==> src/rtl/elastic_skp_scheduler.sv <==
// -----------------------------------------------------------------------------
// elastic_skp_scheduler
//
// Read-domain controller for the receive elastic buffer. Compares the buffer
// fill level against high/low thresholds and schedules a single SKP symbol
// delete (buffer too full) or add (buffer too empty) per incoming SKP ordered
// set, using a req/ack handshake with the buffer's insert/remove logic.
// Keeps sticky overflow/underflow status and, optionally, counts adjustments.
//
// Optional feature macro: ELASTIC_SKP_STATS_EN
//   defined   -> 8-bit saturating add_cnt/del_cnt counters are implemented
//   undefined -> no counter flops; add_cnt/del_cnt are tied to zero
//
// Ports
//   read_clk      in   single clock, all logic on its rising edge
//   rst           in   synchronous reset, active-high
//   enable        in   1 = new adjustments may be scheduled
//   occupancy     in   buffer fill level, 0..BUFFER_DEPTH
//   skp_window    in   high while the read side is inside a SKP ordered set
//   skp_len       in   SKP symbols seen so far in the current ordered set
//   adj_ack       in   buffer has performed the requested add/delete
//   clear_status  in   pulse that clears the sticky flags
//   add_req       out  request to insert one SKP symbol
//   delete_req    out  request to drop one SKP symbol
//   timeout_err   out  one-cycle pulse when a request is abandoned
//   ovf_sticky    out  set when the buffer is completely full
//   unf_sticky    out  set when the buffer is empty while enabled
//   add_cnt       out  saturating count of acknowledged adds
//   del_cnt       out  saturating count of acknowledged deletes
// -----------------------------------------------------------------------------
module elastic_skp_scheduler #(
  parameter  int BUFFER_DEPTH = 16,
  parameter  int HIGH_TH      = 12,
  parameter  int LOW_TH       = 4,
  parameter  int MIN_SKP      = 1,
  parameter  int MAX_SKP      = 5,
  parameter  int ACK_TIMEOUT  = 8,
  localparam int ADDR_W       = $clog2(BUFFER_DEPTH)
) (
  input  logic              read_clk,
  input  logic              rst,
  input  logic              enable,
  input  logic [ADDR_W:0]   occupancy,
  input  logic              skp_window,
  input  logic [2:0]        skp_len,
  input  logic              adj_ack,
  input  logic              clear_status,
  output logic              add_req,
  output logic              delete_req,
  output logic              timeout_err,
  output logic              ovf_sticky,
  output logic              unf_sticky,
  output logic [7:0]        add_cnt,
  output logic [7:0]        del_cnt
);

  localparam int TMR_W = (ACK_TIMEOUT > 2) ? $clog2(ACK_TIMEOUT) : 1;

  localparam logic [ADDR_W:0] HIGH_V  = (ADDR_W+1)'(HIGH_TH);
  localparam logic [ADDR_W:0] LOW_V   = (ADDR_W+1)'(LOW_TH);
  localparam logic [ADDR_W:0] FULL_V  = (ADDR_W+1)'(BUFFER_DEPTH);
  localparam logic [2:0]      MIN_V   = 3'(MIN_SKP);
  localparam logic [2:0]      MAX_V   = 3'(MAX_SKP);
  localparam logic [TMR_W-1:0] TMO_LAST = TMR_W'(ACK_TIMEOUT - 1);

  typedef enum logic [1:0] {
    IDLE     = 2'd0,
    WAIT_SKP = 2'd1,
    REQ      = 2'd2,
    HOLD     = 2'd3
  } state_t;

  state_t            state;
  logic              dir_del;   // latched direction: 1 = delete, 0 = add
  logic [TMR_W-1:0]  timer;

  logic need_del;
  logic need_add;
  logic latched_need;
  logic limit_ok;

  // NOTE: every signal assigned in always_comb gets a value on every path,
  // otherwise synthesis infers a latch to hold the missing case.
  always_comb begin
    need_del     = (occupancy >= HIGH_V);
    need_add     = (occupancy <= LOW_V);
    latched_need = dir_del ? need_del : need_add;
    // A delete must leave at least MIN_SKP symbols; an add must not exceed MAX_SKP.
    limit_ok     = dir_del ? (skp_len > MIN_V) : (skp_len < MAX_V);
  end

  // Scheduler FSM. The request outputs are registered and change only on
  // state transitions, so they are glitch-free toward the buffer logic.
  // NOTE: sequential state uses non-blocking assignments so every flop samples
  // pre-edge values regardless of statement order.
  always_ff @(posedge read_clk) begin
    if (rst) begin
      state       <= IDLE;
      dir_del     <= 1'b0;
      timer       <= '0;
      add_req     <= 1'b0;
      delete_req  <= 1'b0;
      timeout_err <= 1'b0;
    end else begin
      timeout_err <= 1'b0;
      case (state)
        IDLE: begin
          if (enable && (need_add || need_del)) begin
            dir_del <= need_del;
            state   <= WAIT_SKP;
          end
        end

        WAIT_SKP: begin
          if (!enable || !latched_need) begin
            state <= IDLE;
          end else if (skp_window && limit_ok) begin
            state      <= REQ;
            timer      <= '0;
            add_req    <= !dir_del;
            delete_req <= dir_del;
          end
        end

        // enable is deliberately ignored here: an outstanding handshake
        // always finishes with either an ack or a timeout.
        REQ: begin
          if (adj_ack) begin
            state      <= HOLD;
            add_req    <= 1'b0;
            delete_req <= 1'b0;
          end else if (timer == TMO_LAST) begin
            state       <= IDLE;
            add_req     <= 1'b0;
            delete_req  <= 1'b0;
            timeout_err <= 1'b1;
          end else begin
            timer <= timer + 1'b1;
          end
        end

        // Wait for the current ordered set to end so that at most one
        // adjustment is made per set.
        HOLD: begin
          if (!skp_window) state <= IDLE;
        end

        default: state <= IDLE;
      endcase
    end
  end

  // Sticky status: a set condition wins over clear_status in the same cycle.
  always_ff @(posedge read_clk) begin
    if (rst) begin
      ovf_sticky <= 1'b0;
      unf_sticky <= 1'b0;
    end else begin
      if (occupancy == FULL_V)            ovf_sticky <= 1'b1;
      else if (clear_status)              ovf_sticky <= 1'b0;

      if (enable && (occupancy == '0))    unf_sticky <= 1'b1;
      else if (clear_status)              unf_sticky <= 1'b0;
    end
  end

`ifdef ELASTIC_SKP_STATS_EN
  logic ack_fire;
  assign ack_fire = (state == REQ) && adj_ack;

  // Saturating counters; cleared only by reset, never by clear_status.
  always_ff @(posedge read_clk) begin
    if (rst) begin
      add_cnt <= 8'd0;
      del_cnt <= 8'd0;
    end else if (ack_fire) begin
      if (dir_del) begin
        if (del_cnt != 8'hFF) del_cnt <= del_cnt + 8'd1;
      end else begin
        if (add_cnt != 8'hFF) add_cnt <= add_cnt + 8'd1;
      end
    end
  end
`else
  assign add_cnt = 8'd0;
  assign del_cnt = 8'd0;
`endif

endmodule
==> config.mk <==
export PLATFORM = ihp-sg13g2
export DESIGN_NAME = elastic_skp_scheduler
export DESIGN_NICKNAME = d
export VERILOG_FILES = /design/src/rtl/elastic_skp_scheduler.sv
export SDC_FILE = /design/constraint.sdc
export NUM_CORES = 1
export LEC_CHECK = 0
export BUFFER_PORTS_ARGS = -buffer_cell sg13g2_buf_2
export CELL_PAD_IN_SITES_DETAIL_PLACEMENT = 1
export CELL_PAD_IN_SITES_GLOBAL_PLACEMENT = 2
export CORE_ASPECT_RATIO = 0.8
export CORE_MARGIN = 22
export CORE_UTILIZATION = 25
export DETAILED_ROUTE_END_ITERATION = 12
export PLACE_DENSITY = 0.8
export SKIP_CTS_REPAIR_TIMING = 1
export SLEW_MARGIN = 25
export SYNTH_ARGS = -nofsm -noshare
export SYNTH_HDL_FRONTEND = slang
export SYNTH_SLANG_ARGS = --single-unit
export TNS_END_PERCENT = 10
==> constraint.sdc <==
create_clock -name read_clk -period 1 [get_ports read_clk]
set_input_delay 0.2 -clock read_clk [delete_from_list [all_inputs] [get_ports read_clk]]
set_output_delay 0.2 -clock read_clk [all_outputs]
set_load 0.01 [all_outputs]
==> results list, run 1 <==
* Tapcells inserted: 0
* Hold Path Class: input pin to register
- Max H-tree Level: 1
- TritonCTS built the clock tree.
* Via count of the first global-routing pass: 797
- In the final design database the tool counted 150 nets.
* Boundary Pins: 35
- Initial cell density of the core: 26.97%
- The number of failing hold endpoints at the final stage was 0.
* Total GRT Usage: 3.338%
- The first global-routing pass estimated 4.996 mm of wire.
- Max-cap violations in this run came to 0.
- Total half-perimeter wirelength after legalization and detailed placement: around 2.7 mm
- Post-route standard cell area excluding fillers: approximately 1700 µm²
* Initial antenna violation count: 0
- Cells with a size suffix above 1 make up 17.04% of the layout.
* Die boundary height: 108.9 µm
* Slew @ Worst Pin: 0.2081 ns
- CP required: 1.06 ns
- Arrival time of the worst setup path: 0.99 ns
* Worst path setup slack after routing: around 0.064 ns
- Synth warn: 1
- The flow ran to the end, and the final reports show no timing, DRC or antenna violations.
* CP Max Fanout: 5
* Die Width: about 130 µm
- RSZ-0062 raised after global routing: false
* Core region area: 4877 µm²
* Area added between synthesis and finish: 26.76%
- The critical path starts at state[1]$_SDFFE_PP0P_.
* Origin of the worst min-delay path: adj_ack
- Largest net degree at the start of global routing: 9
- Clock tree synthesis found a total of 11 sinks.
- Static timing analysis puts the maximum clock frequency at between 1000 and 1500 MHz.
- Final critical delay including setup and external delays: 0.9356 ns
* Routability congestion estimate: 0.4954
- Reg-to-reg critical path startpoint: state[1]$_SDFFE_PP0P_
- In this run, the number of DRC markers left after iteration 0 of detailed routing was 22.
* Port Buffer Count: 18
* Largest cells by area after synthesis: dfrbpq_1 (41%), buf_1 (9.4%), mux2_1 (5.5%)
* Syn Inst Count: 94
- Element type at the critical path end: register
- The repair_antennas step left the layout with diodes totalling 0.
* Post-placement cell area: approximately 1600 µm²
- The die covers 13620 µm².
* CTS Root Cell: buf_4
- Total congestion overflow: 0
- After detailed routing, the total wire length is around 3.1 mm.
* Top-area cell type share of the netlist area: 40.97%
- On the critical path, the stage with the largest delay is an instance of dfrbpq_1.
* Row count: 16
- Largest area contributor in the netlist: dfrbpq_1
- Number of setup violations in the final report: 0
* Mapped cell area: 1315 µm²
* TritonCTS Buffers: 3
* Max IR drop VDD: 0.001661 V
- Power density of the placed cells: between 500 and 600 nW/µm²
- Max-fanout violation count: 0
- Post-placement setup slack: -0.03117 ns
* Final total power: 0.9325 mW
- The worst pin sits at a relative slew slack of 91.70%.
* Number of register bits inferred by synthesis: 11
- The later pin in the worst-skew pair is clocked with a latency of 0.17 ns.
- Worst clock skew: roughly 0.0013 ns
- Summed over all cells, the static leakage comes to 193.1 nW.
- Cell breakdown of the critical path: nand3b_1 > a21oi_1 > and3_2 > mux2_1
- Clock Tree Buf Depth: 2
- The worst setup path is of the register to register kind.
* Register area share after synthesis: 40.97%
- Via density: 4.881
- The average instance in the mapped netlist occupies 13.99 µm².
* Nature of the critical path startpoint: register
- After detailed routing, the number of remaining DRC violations is 0.
- Clock-pin slew was measured on the worst setup and hold paths at around 0.04 ns.
* Count of nets left with antenna violations after detail routing: 0
- Max-slew violation count: 0
* Routed length per placed instance: between 20 and 25 µm
- Vias after detailed routing: 659
- Fin crit share: 93.56%
- The first detailed-routing pass ran for 4 iterations.
- After synthesis, the netlist uses 23 different library cells.
- In this design, the stage delay of the slowest critical-path cell is 0.21 ns.
-- layout make-up --
type	count	area, µm²
Fill cell	374	3210
Multi-Input combinational cell	57	600.6
Sequential cell	11	538.9
Timing Repair Buffer	29	244.9
Tie cell	27	196.0
Clock buffer	3	43.55
Inverter	7	38.10
Clock inverter	1	5.443
-- cell usage in the layout (no fill, tap or decap), drive strengths merged --
cell,count
a21o,2
a21oi,7
a221oi,3
a22oi,2
and2,2
and3,1
and4,1
buf,32
dfrbpq,11
inv,8
mux2,4
nand2b,2
nand3,3
nand3b,3
nor2,5
nor2b,4
nor3,7
nor4,2
o21ai,6
or2,2
or4,1
tiehi,11
tielo,16
-- power by group --
group	switching, mW	internal, mW	total, mW
logic	0.0679	0.0447	0.113
clock network	0.0970	0.113	0.211
registers	0.00380	0.606	0.609
total	0.169	0.764	0.933
-- cell families (layout without fill, tap and decap cells) --
kind of cell	count (synthesis)	in the layout	share of synthesized area [%]
buffers and inverters	24	40	12.28
AOI/OAI and AO/OA	20	20	15.86
DFF	11	11	40.97
and+or+nand+nor	33	33	24.28
other	2	27	1.104
muxes	4	4	5.518
-- critical path: cells and delay by family (launching register included) --
kind	cells	cell delay, ns
muxes	1	0.16
DFF	1	0.21
and+or+nand+nor	2	0.32
AOI/OAI and AO/OA	1	0.13
-- Yosys cell counts --
library cell,instances
mux2_1,4
or2_1,2
o21ai_1,6
buf_1,17
nor4_1,2
dfrbpq_1,11
a21o_1,2
and4_1,1
a221oi_1,3
nor2_1,5
nand2b_1,2
and3_2,1
a22oi_1,2
tiehi,1
inv_1,7
nand3b_1,3
a21oi_1,7
and2_1,2
or4_1,1
nand3_1,3
nor2b_1,4
nor3_1,7
tielo,1
-- sequential cells by signal (all words and copies together) (netlist names) --
register / count
timer: 3
state: 2
unf_sticky: 1
ovf_sticky: 1
delete_req: 1
add_req: 1
dir_del: 1
timeout_err: 1
-- final timing paths --
path,end,slack (ns),depth (start not counted)
worst min register to register,timer[2]$_SDFFE_PP0P_,0.32,2
worst max register to register,delete_req$_SDFFE_PP0P_,0.06,4
worst min-delay path,timeout_err$_SDFF_PP0_,0.23,2
worst max-delay path,delete_req$_SDFFE_PP0P_,0.06,4
-- layer usage --
metal	track usage, %	share of wire [%]	up-vias	routed length (µm)
Metal1	-	-	376	-
Metal2	8.591	57	281	1743
Metal3	5.165	43	2	1310
Metal4	0	0.59	0	18
Metal5	0	0	-	0
-- metrics by stage --
stage / TNS (ns) / utilization (%) / cells / hold WS, ns
final: 0 / 34.19 / 135 / 0.2289
after detailed placement: -0.1066 / 33.18 / 131 / 0.3054
after global routing: 0 / 34.19 / 135 / 0.2251
after global placement: -0.08512 / 33.18 / 131 / 0.3017
after floorplan: 0 / - / 119 / 0.2607
after CTS: 0 / 34.19 / 135 / 0.2210
No activity file was read; power rests on OpenSTA's default activity.
==> run 2: changes to the inputs <==
- clock period: 1 -> 0.8 ns (I/O delays scaled with it)
==> results list, run 2 (synthesized netlist as in run 1, its figures left out) <==
- Boundary Pins: 35
- Setup violations remaining at the end of the flow were counted as 8.
- The worst path in the final design needs a cycle of around 0.9 ns, including I/O delays and setup.
- Max-slew violation count: 0
* Share of final-layout standard cells stronger than drive strength 1: 23.53%
- Internal power comes to between 0.9 and 1 mW.
- End point of the most critical hold path: timeout_err$_SDFF_PP0_
- The analysis attributes to cell leakage a power of 180.8 nW.
* Die boundary height: roughly 110 µm
- Setup repair after global routing could not meet its margin everywhere.
- Fmax: approximately 1100 MHz
* Class of the most critical setup path: register to register
- 0 antenna diodes ended up in the layout.
* Total half-perimeter wirelength after legalization and detailed placement: 3.131 mm
* Clock Tree Buf Depth: 2
- Cell depth of the worst hold path: 2
- Floorplan die area: 13620 µm²
- Together, buffers and inverters on the worst path number 1.
* Wire length of the first global-routing pass: 5.637 mm
- The run finished, with violations left.
- Commonest non-fill, non-tap cell in the layout: buf_1
- Portion of total power attributed to sequential cells: 63.4%
- Port Buffer Count: 18
- In this run, the clock network consumes 22.6% of the power.
- Largest registers in the final layout: timer (3), state (2)
* Final WL: 3.643 mm
* Reg-to-reg critical path startpoint: dir_del$_SDFFE_PP0P_
- Max-cap violations in this run came to 0.
* Reg-to-Reg End: timer[1]$_SDFFE_PP0P_
- Vias after detailed routing: 720
- Part of the power in combinational logic: 14.0%
- CP required: 0.86 ns
- Area added between synthesis and finish: 40.28%
- In this run the number of H-tree levels came out at 1.
* Kind of cell adding the most delay to the critical path: compound AO/OA/AOI/OAI gates
- FF/Latch Area: 542.5 µm²
- In this design, the stage delay of the slowest critical-path cell is 0.20 ns.
- Origin of the worst min-delay path: adj_ack
- CP Max Fanout: 3
- The critical path runs through a total of 5 cells.
* Switching portion of total power: around a fifth
- The final reports fail on negative setup slack.
- Fill count: 381
- Max reg flops: 3
- After clock tree synthesis, the clock-pin slew on the worst setup and hold paths is 0.05 ns.
- Clock Latency Late Sink: around 0.17 ns
- Slowest stage cell on the critical path: dfrbpq_2
- Arrival time of the worst setup path: 0.96 ns
* Count of final hold-check violations: 0
- Slew @ Worst Pin: ~0.22 ns
- CTS Root Cell: buf_4
* Commonest non-fill, non-tap cells in the layout: buf_1 (24), buf_2 (23), tielo (16)
* Count of nets left with antenna violations after detail routing: 0
- The final layout contains 168 nets.
- Row count: 16
* Internal reg-to-reg setup slack: -0.10 ns
* Nature of the critical path startpoint: register
- Clock sink total: 11
- 1st-pass router iterations: 3
- After detailed routing, the average wire length per cell comes to 23.81 µm.
- Combined area of the multi-input logic cells: 636.9 µm²
- In the routed design, unresolved DRC markers number 0.
- IR analysis of the VDD net gives a maximum drop of 0.005086 V.
- The number of max-fanout violations in the final report was 0.
- Total congestion overflow: 0
- The signal on the critical path passes through nor2b_1 > a221oi_1 > buf_1 > nand3_1 > a21o_1.
- In the routed layout, each cell is associated on average with a via count of around 4.7.
- TritonCTS built the clock tree.
* Starting DRT DRC Count: 33
- Once the floorplan was initialized, standard cells occupied 26.97% of the core.
* Tapcells inserted: 0
- Hold Path Class: input pin to register
- Element type at the critical path end: register
* Largest net degree at the start of global routing: 9
- Routability congestion estimate: 0.4964
- The floorplan step defined a core boundary enclosing about 5000 µm².
* Final total power: about 1.2 mW
- The clock arrives with 0.002738 ns of skew.
- Total GRT Usage: around 3.8%
- Fin crit share: 112.6%
- The initial antenna violation count was 0.
* TritonCTS Buffers: 3
- Power density of the placed cells: 652.2 nW/µm²
- Power spent charging and discharging nets: 0.2314 mW
* Worst Reg-to-Reg Cells: 5
- OpenSTA, run right after detailed placement, puts the worst setup slack at -0.2053 ns.
- Die Width: 125.1 µm
- Via count of the first global-routing pass: about 850
* Largest register by flop count: timer
- The worst pin sits at a relative slew slack of 91.30%.
* Worst path setup slack after routing: -0.1012 ns
==> run 2: final cells by class <==
type	instances	area share (%)
clock buffers	3	2.360
clock inverters	1	0.2950
inverters	7	2.065
multi-input cells	57	34.51
flip-flops and latches	11	29.40
tie cells	27	10.62
repair buffers	47	20.75
==> run 2: how the worst max path moves through the flow <==
| stage | endpoint | start | slack, ns |
|---|---|---|---|
| floorplan | add_req$_SDFFE_PP0P_ | dir_del$_SDFFE_PP0P_ | -0.11 |
| global placement | timer[0]$_SDFFE_PP0P_ | occupancy[0] | -0.19 |
| detailed placement | timer[0]$_SDFFE_PP0P_ | occupancy[0] | -0.21 |
| CTS | timer[0]$_SDFFE_PP0P_ | state[1]$_SDFFE_PP0P_ | -0.10 |
| global route | state[0]$_SDFFE_PP0P_ | dir_del$_SDFFE_PP0P_ | -0.14 |
| finish | timer[1]$_SDFFE_PP0P_ | dir_del$_SDFFE_PP0P_ | -0.10 |
==> run 2: metrics by stage <==
| stage | instance area [µm²] | util (%) | setup TNS, ns | cells | hold slack, ns |
|---|---|---|---|---|---|
| 6_report | 1845 | 37.83 | -0.5538 | 153 | 0.1742 |
| 3_5_place_dp | 1753 | 35.94 | -1.533 | 149 | 0.3047 |
| 2_1_floorplan | 1497 | - | -0.2256 | 119 | 0.2207 |
| 3_3_place_gp | 1753 | 35.94 | -1.278 | 149 | 0.3012 |
| 4_1_cts | 1802 | 36.94 | -0.7154 | 153 | 0.1704 |
| 5_1_grt | 1845 | 37.83 | -0.9797 | 153 | 0.1712 |
==> run 2: worst register-to-register path: stages, from the launching register on <==
cell and delay [ns]:
dfrbpq_2 0.20, nor2b_1 0.04, a221oi_1 0.16, buf_1 0.12, nand3_1 0.14, a21o_1 0.14
==> run 2: metal layers <==
| metal | wire (µm) | vias to the layer above | GRT usage, % |
|---|---|---|---|
| Metal5 | 0 | - | 0 |
| Metal4 | 21 | 0 | 0 |
| Metal3 | 1347 | 6 | 5.606 |
| Metal2 | 2274 | 299 | 9.915 |
| Metal1 | - | 415 | - |
==> run 2: power groups by stage <==
stage | sequential (mW) | clock [mW] | combinational (mW)
floorplan | 0.774 | 0 | 0.0881
global placement | 0.771 | 0 | 0.146
detailed placement | 0.771 | 0 | 0.155
CTS | 0.760 | 0.282 | 0.155
global route | 0.763 | 0.306 | 0.190
finish | 0.763 | 0.272 | 0.168
==> run 3: changes to the inputs <==
- ABC_AREA: unset -> 1
- PLACE_DENSITY: 0.8 -> 0.81
==> results list, run 3 <==
- Clock Latency Late Sink: 0.17 ns
- TritonCTS built the clock tree.
* Share of final-layout standard cells stronger than drive strength 1: a little under two fifths
- Worst slew margin: 91.25%
* Total GRT Usage: 3.585%
* Origin of the worst min-delay path: rst
* Number of setup violations in the final report: 7
- Broken down by cell family, the worst path's largest delay share belongs to compound AO/OA/AOI/OAI gates.
- Cell with the most instances after synthesis: buf_1
- Most used standard cells in the synthesized netlist: buf_1 (16), nand2_1 (14), a21oi_1 (12)
* Total congestion overflow: 0
- Clock slew seen by the registers of the worst setup and hold paths: 0.05 ns
* Post-placement setup slack: -0.1857 ns
- Number of antenna diodes: 0
- Count of final hold-check violations: 0
- RSZ-0062 raised after global routing: true
* Synth warn: 1
- The critical path is of the register to register type.
- Dividing total power by cell area gives a power density of between 900 and 1000 nW/µm².
- Via density: 4.530
* Boundary Pins: 35
- Of the synthesized area, sequential elements account for 39.18%.
* CTS Root Cell: buf_4
- Core region area: 5305 µm²
- Largest registers in the final layout: timer (3), state (2)
- Measured along the y axis, the die boundary spans 110.3 µm.
- Max IR drop VDD: 0.01045 V
* Leakage power summed over all cells: a little over 200 nW
- In this run, placement finished with an instance count of 159.
* Slowest stage cell on the critical path: o21ai_1
- The initial antenna violation count was 0.
* Largest net degree at the start of global routing: 9
- The finished layout holds 168 standard cells, fillers aside.
* Count of nets left with antenna violations after detail routing: 0
- Final WL: 3.404 mm
- Commonest non-fill, non-tap cell in the layout: buf_1
- Violated checks: negative setup slack
* Top flip-flop cell by instance count after synthesis: dfrbpq_1
* Max reg flops: 3
- Once layout is complete, the utilization of the core stands at 36.11%.
- Routability-driven placement finished with a final weighted congestion of between 0.5 and 0.6.
* Largest register by flop count: timer
- Fill count: approximately 430
- For the final database, setup skew stands at 0.007413 ns.
* Number of nets in the finished design: 183
- In the post-route analysis, the smallest setup slack over all paths is -0.1564 ns.
- Commonest non-fill, non-tap cells in the layout: buf_1 (25), buf_2 (21), tielo (16)
- Fin crit share: 119.5%
* Count of maximum capacitance violations: 0
* Wire length of the first global-routing pass: 5.572 mm
- TritonCTS created 3 clock buffers.
- The number of buffers and inverters on the critical path is 1.
* Max-slew violation count: 0
* Avg Inst Size Synth: 12.62 µm²
* Largest area contributor in the netlist: dfrbpq_1
* Setup crit start: timer[0]$_SDFFE_PP0P_
- The worst setup path is captured at a register.
- Area added between synthesis and finish: 39.31%
- Via count of the first global-routing pass: 866
- In this run the number of H-tree levels came out at 1.
- Vias after detailed routing: 761
- DRC violation count after routing: 0
- Across all hold checks on the routed design, the worst slack comes to 0.1304 ns.
- Counting distinct cell types in the post-synthesis netlist gives 22.
- Cell breakdown of the critical path: nand2_2 > nor2_2 > o21ai_1 > buf_2 > nand2_2 > o21ai_1 > nor2_1
- Port Buffer Count: 18
- The floorplan step set the die width to 126.9 µm.
* Clock Tree Buf Depth: 2
- Top-area cell type share of the netlist area: around 39%
* Hold Path Class: input pin to register
- CP Max Fanout: 3
* Floorplan die area: 14000 µm²
- Once the floorplan was initialized, standard cells occupied between 20% and 30% of the core.
- Final critical delay including setup and external delays: approximately 0.96 ns
* CP required: 0.86 ns
- Outcome: complete, but fails checks
- Dividing the detail-routed wire length by the instance count gives 20.26 µm.
* Starting DRT DRC Count: 14
- Slew @ Worst Pin: 0.2193 ns
* 1st-pass router iterations: 3
- Largest cells by area after synthesis: dfrbpq_1 (39%), buf_1 (8.4%), nand2_2 (7.9%)
* Max-fanout violation count: 0
- The synthesized netlist occupies a cell area of 1375 µm².
- Counting every instance in the synthesized netlist gives 109.
- Based on the critical path, the design can be clocked at up to 1046 MHz.
- The worst setup path is launched from a register.
* Clock sink total: 11
* Tapcells inserted: 0
* Reg-to-reg critical path startpoint: timer[0]$_SDFFE_PP0P_
- After synthesis the netlist holds a flip-flop and latch count of 11.
- Arrival time of the worst setup path: 1.02 ns
- Row count: 17
- Worst stage delay on the critical path: ~0.20 ns
* Total half-perimeter wirelength after legalization and detailed placement: 2.861 mm
## run 3: cell families (layout without fill, tap and decap cells)
| family | Yosys count | after routing | share of synthesized area, % |
|---|---|---|---|
| compound gates | 23 | 23 | 15.96 |
| buf+inv | 32 | 66 | 16.23 |
| flops | 11 | 11 | 39.18 |
| other cells | 2 | 27 | 1.055 |
| simple gates | 41 | 41 | 27.57 |
## run 3: worst paths after layout
check / end / slack (ns) / cells past startpoint
worst max-delay path: add_req$_SDFFE_PP0P_ / -0.16 / 7
worst min-delay path: unf_sticky$_SDFFE_PP0P_ / 0.13 / 2
worst max register to register: add_req$_SDFFE_PP0P_ / -0.16 / 7
worst min register to register: ovf_sticky$_SDFFE_PP0P_ / 0.30 / 2
## run 3: per-stage QoR
stage | setup TNS [ns] | power [mW] | instance area [µm²]
floorplan | -0.06797 | 1.238 | 1560
global placement | -0.9247 | 1.408 | 1774
detailed placement | -1.261 | 1.431 | 1774
CTS | -0.9297 | 1.708 | 1823
global route | -1.403 | 1.918 | 1916
finish | -0.7890 | 1.794 | 1916
## run 3: layout make-up
cell class	instances	area [µm²]	area share, %
clock buffers	3	43.55	2.273
clock inverters	1	5.443	0.2841
inverters	16	112.5	5.871
multi-input cells	64	640.5	33.43
flip-flops and latches	11	546.1	28.50
tie cells	27	196.0	10.23
repair buffers	46	372.0	19.41
## run 3: where the power goes
part	switching, mW	total (mW)	internal, mW
clock	0.131	0.273	0.142
sequential	0.0433	0.919	0.875
combinational	0.352	0.602	0.250
## run 3: routing by layer
layer | share of wire (%) | up-vias | wire (µm) | global-route usage (%)
Metal1 | - | 427 | - | -
Metal2 | 57 | 330 | 1925 | 9.018
Metal3 | 43 | 4 | 1457 | 5.705
Metal4 | 0.65 | 0 | 22 | 0
Metal5 | 0 | - | 0 | 0
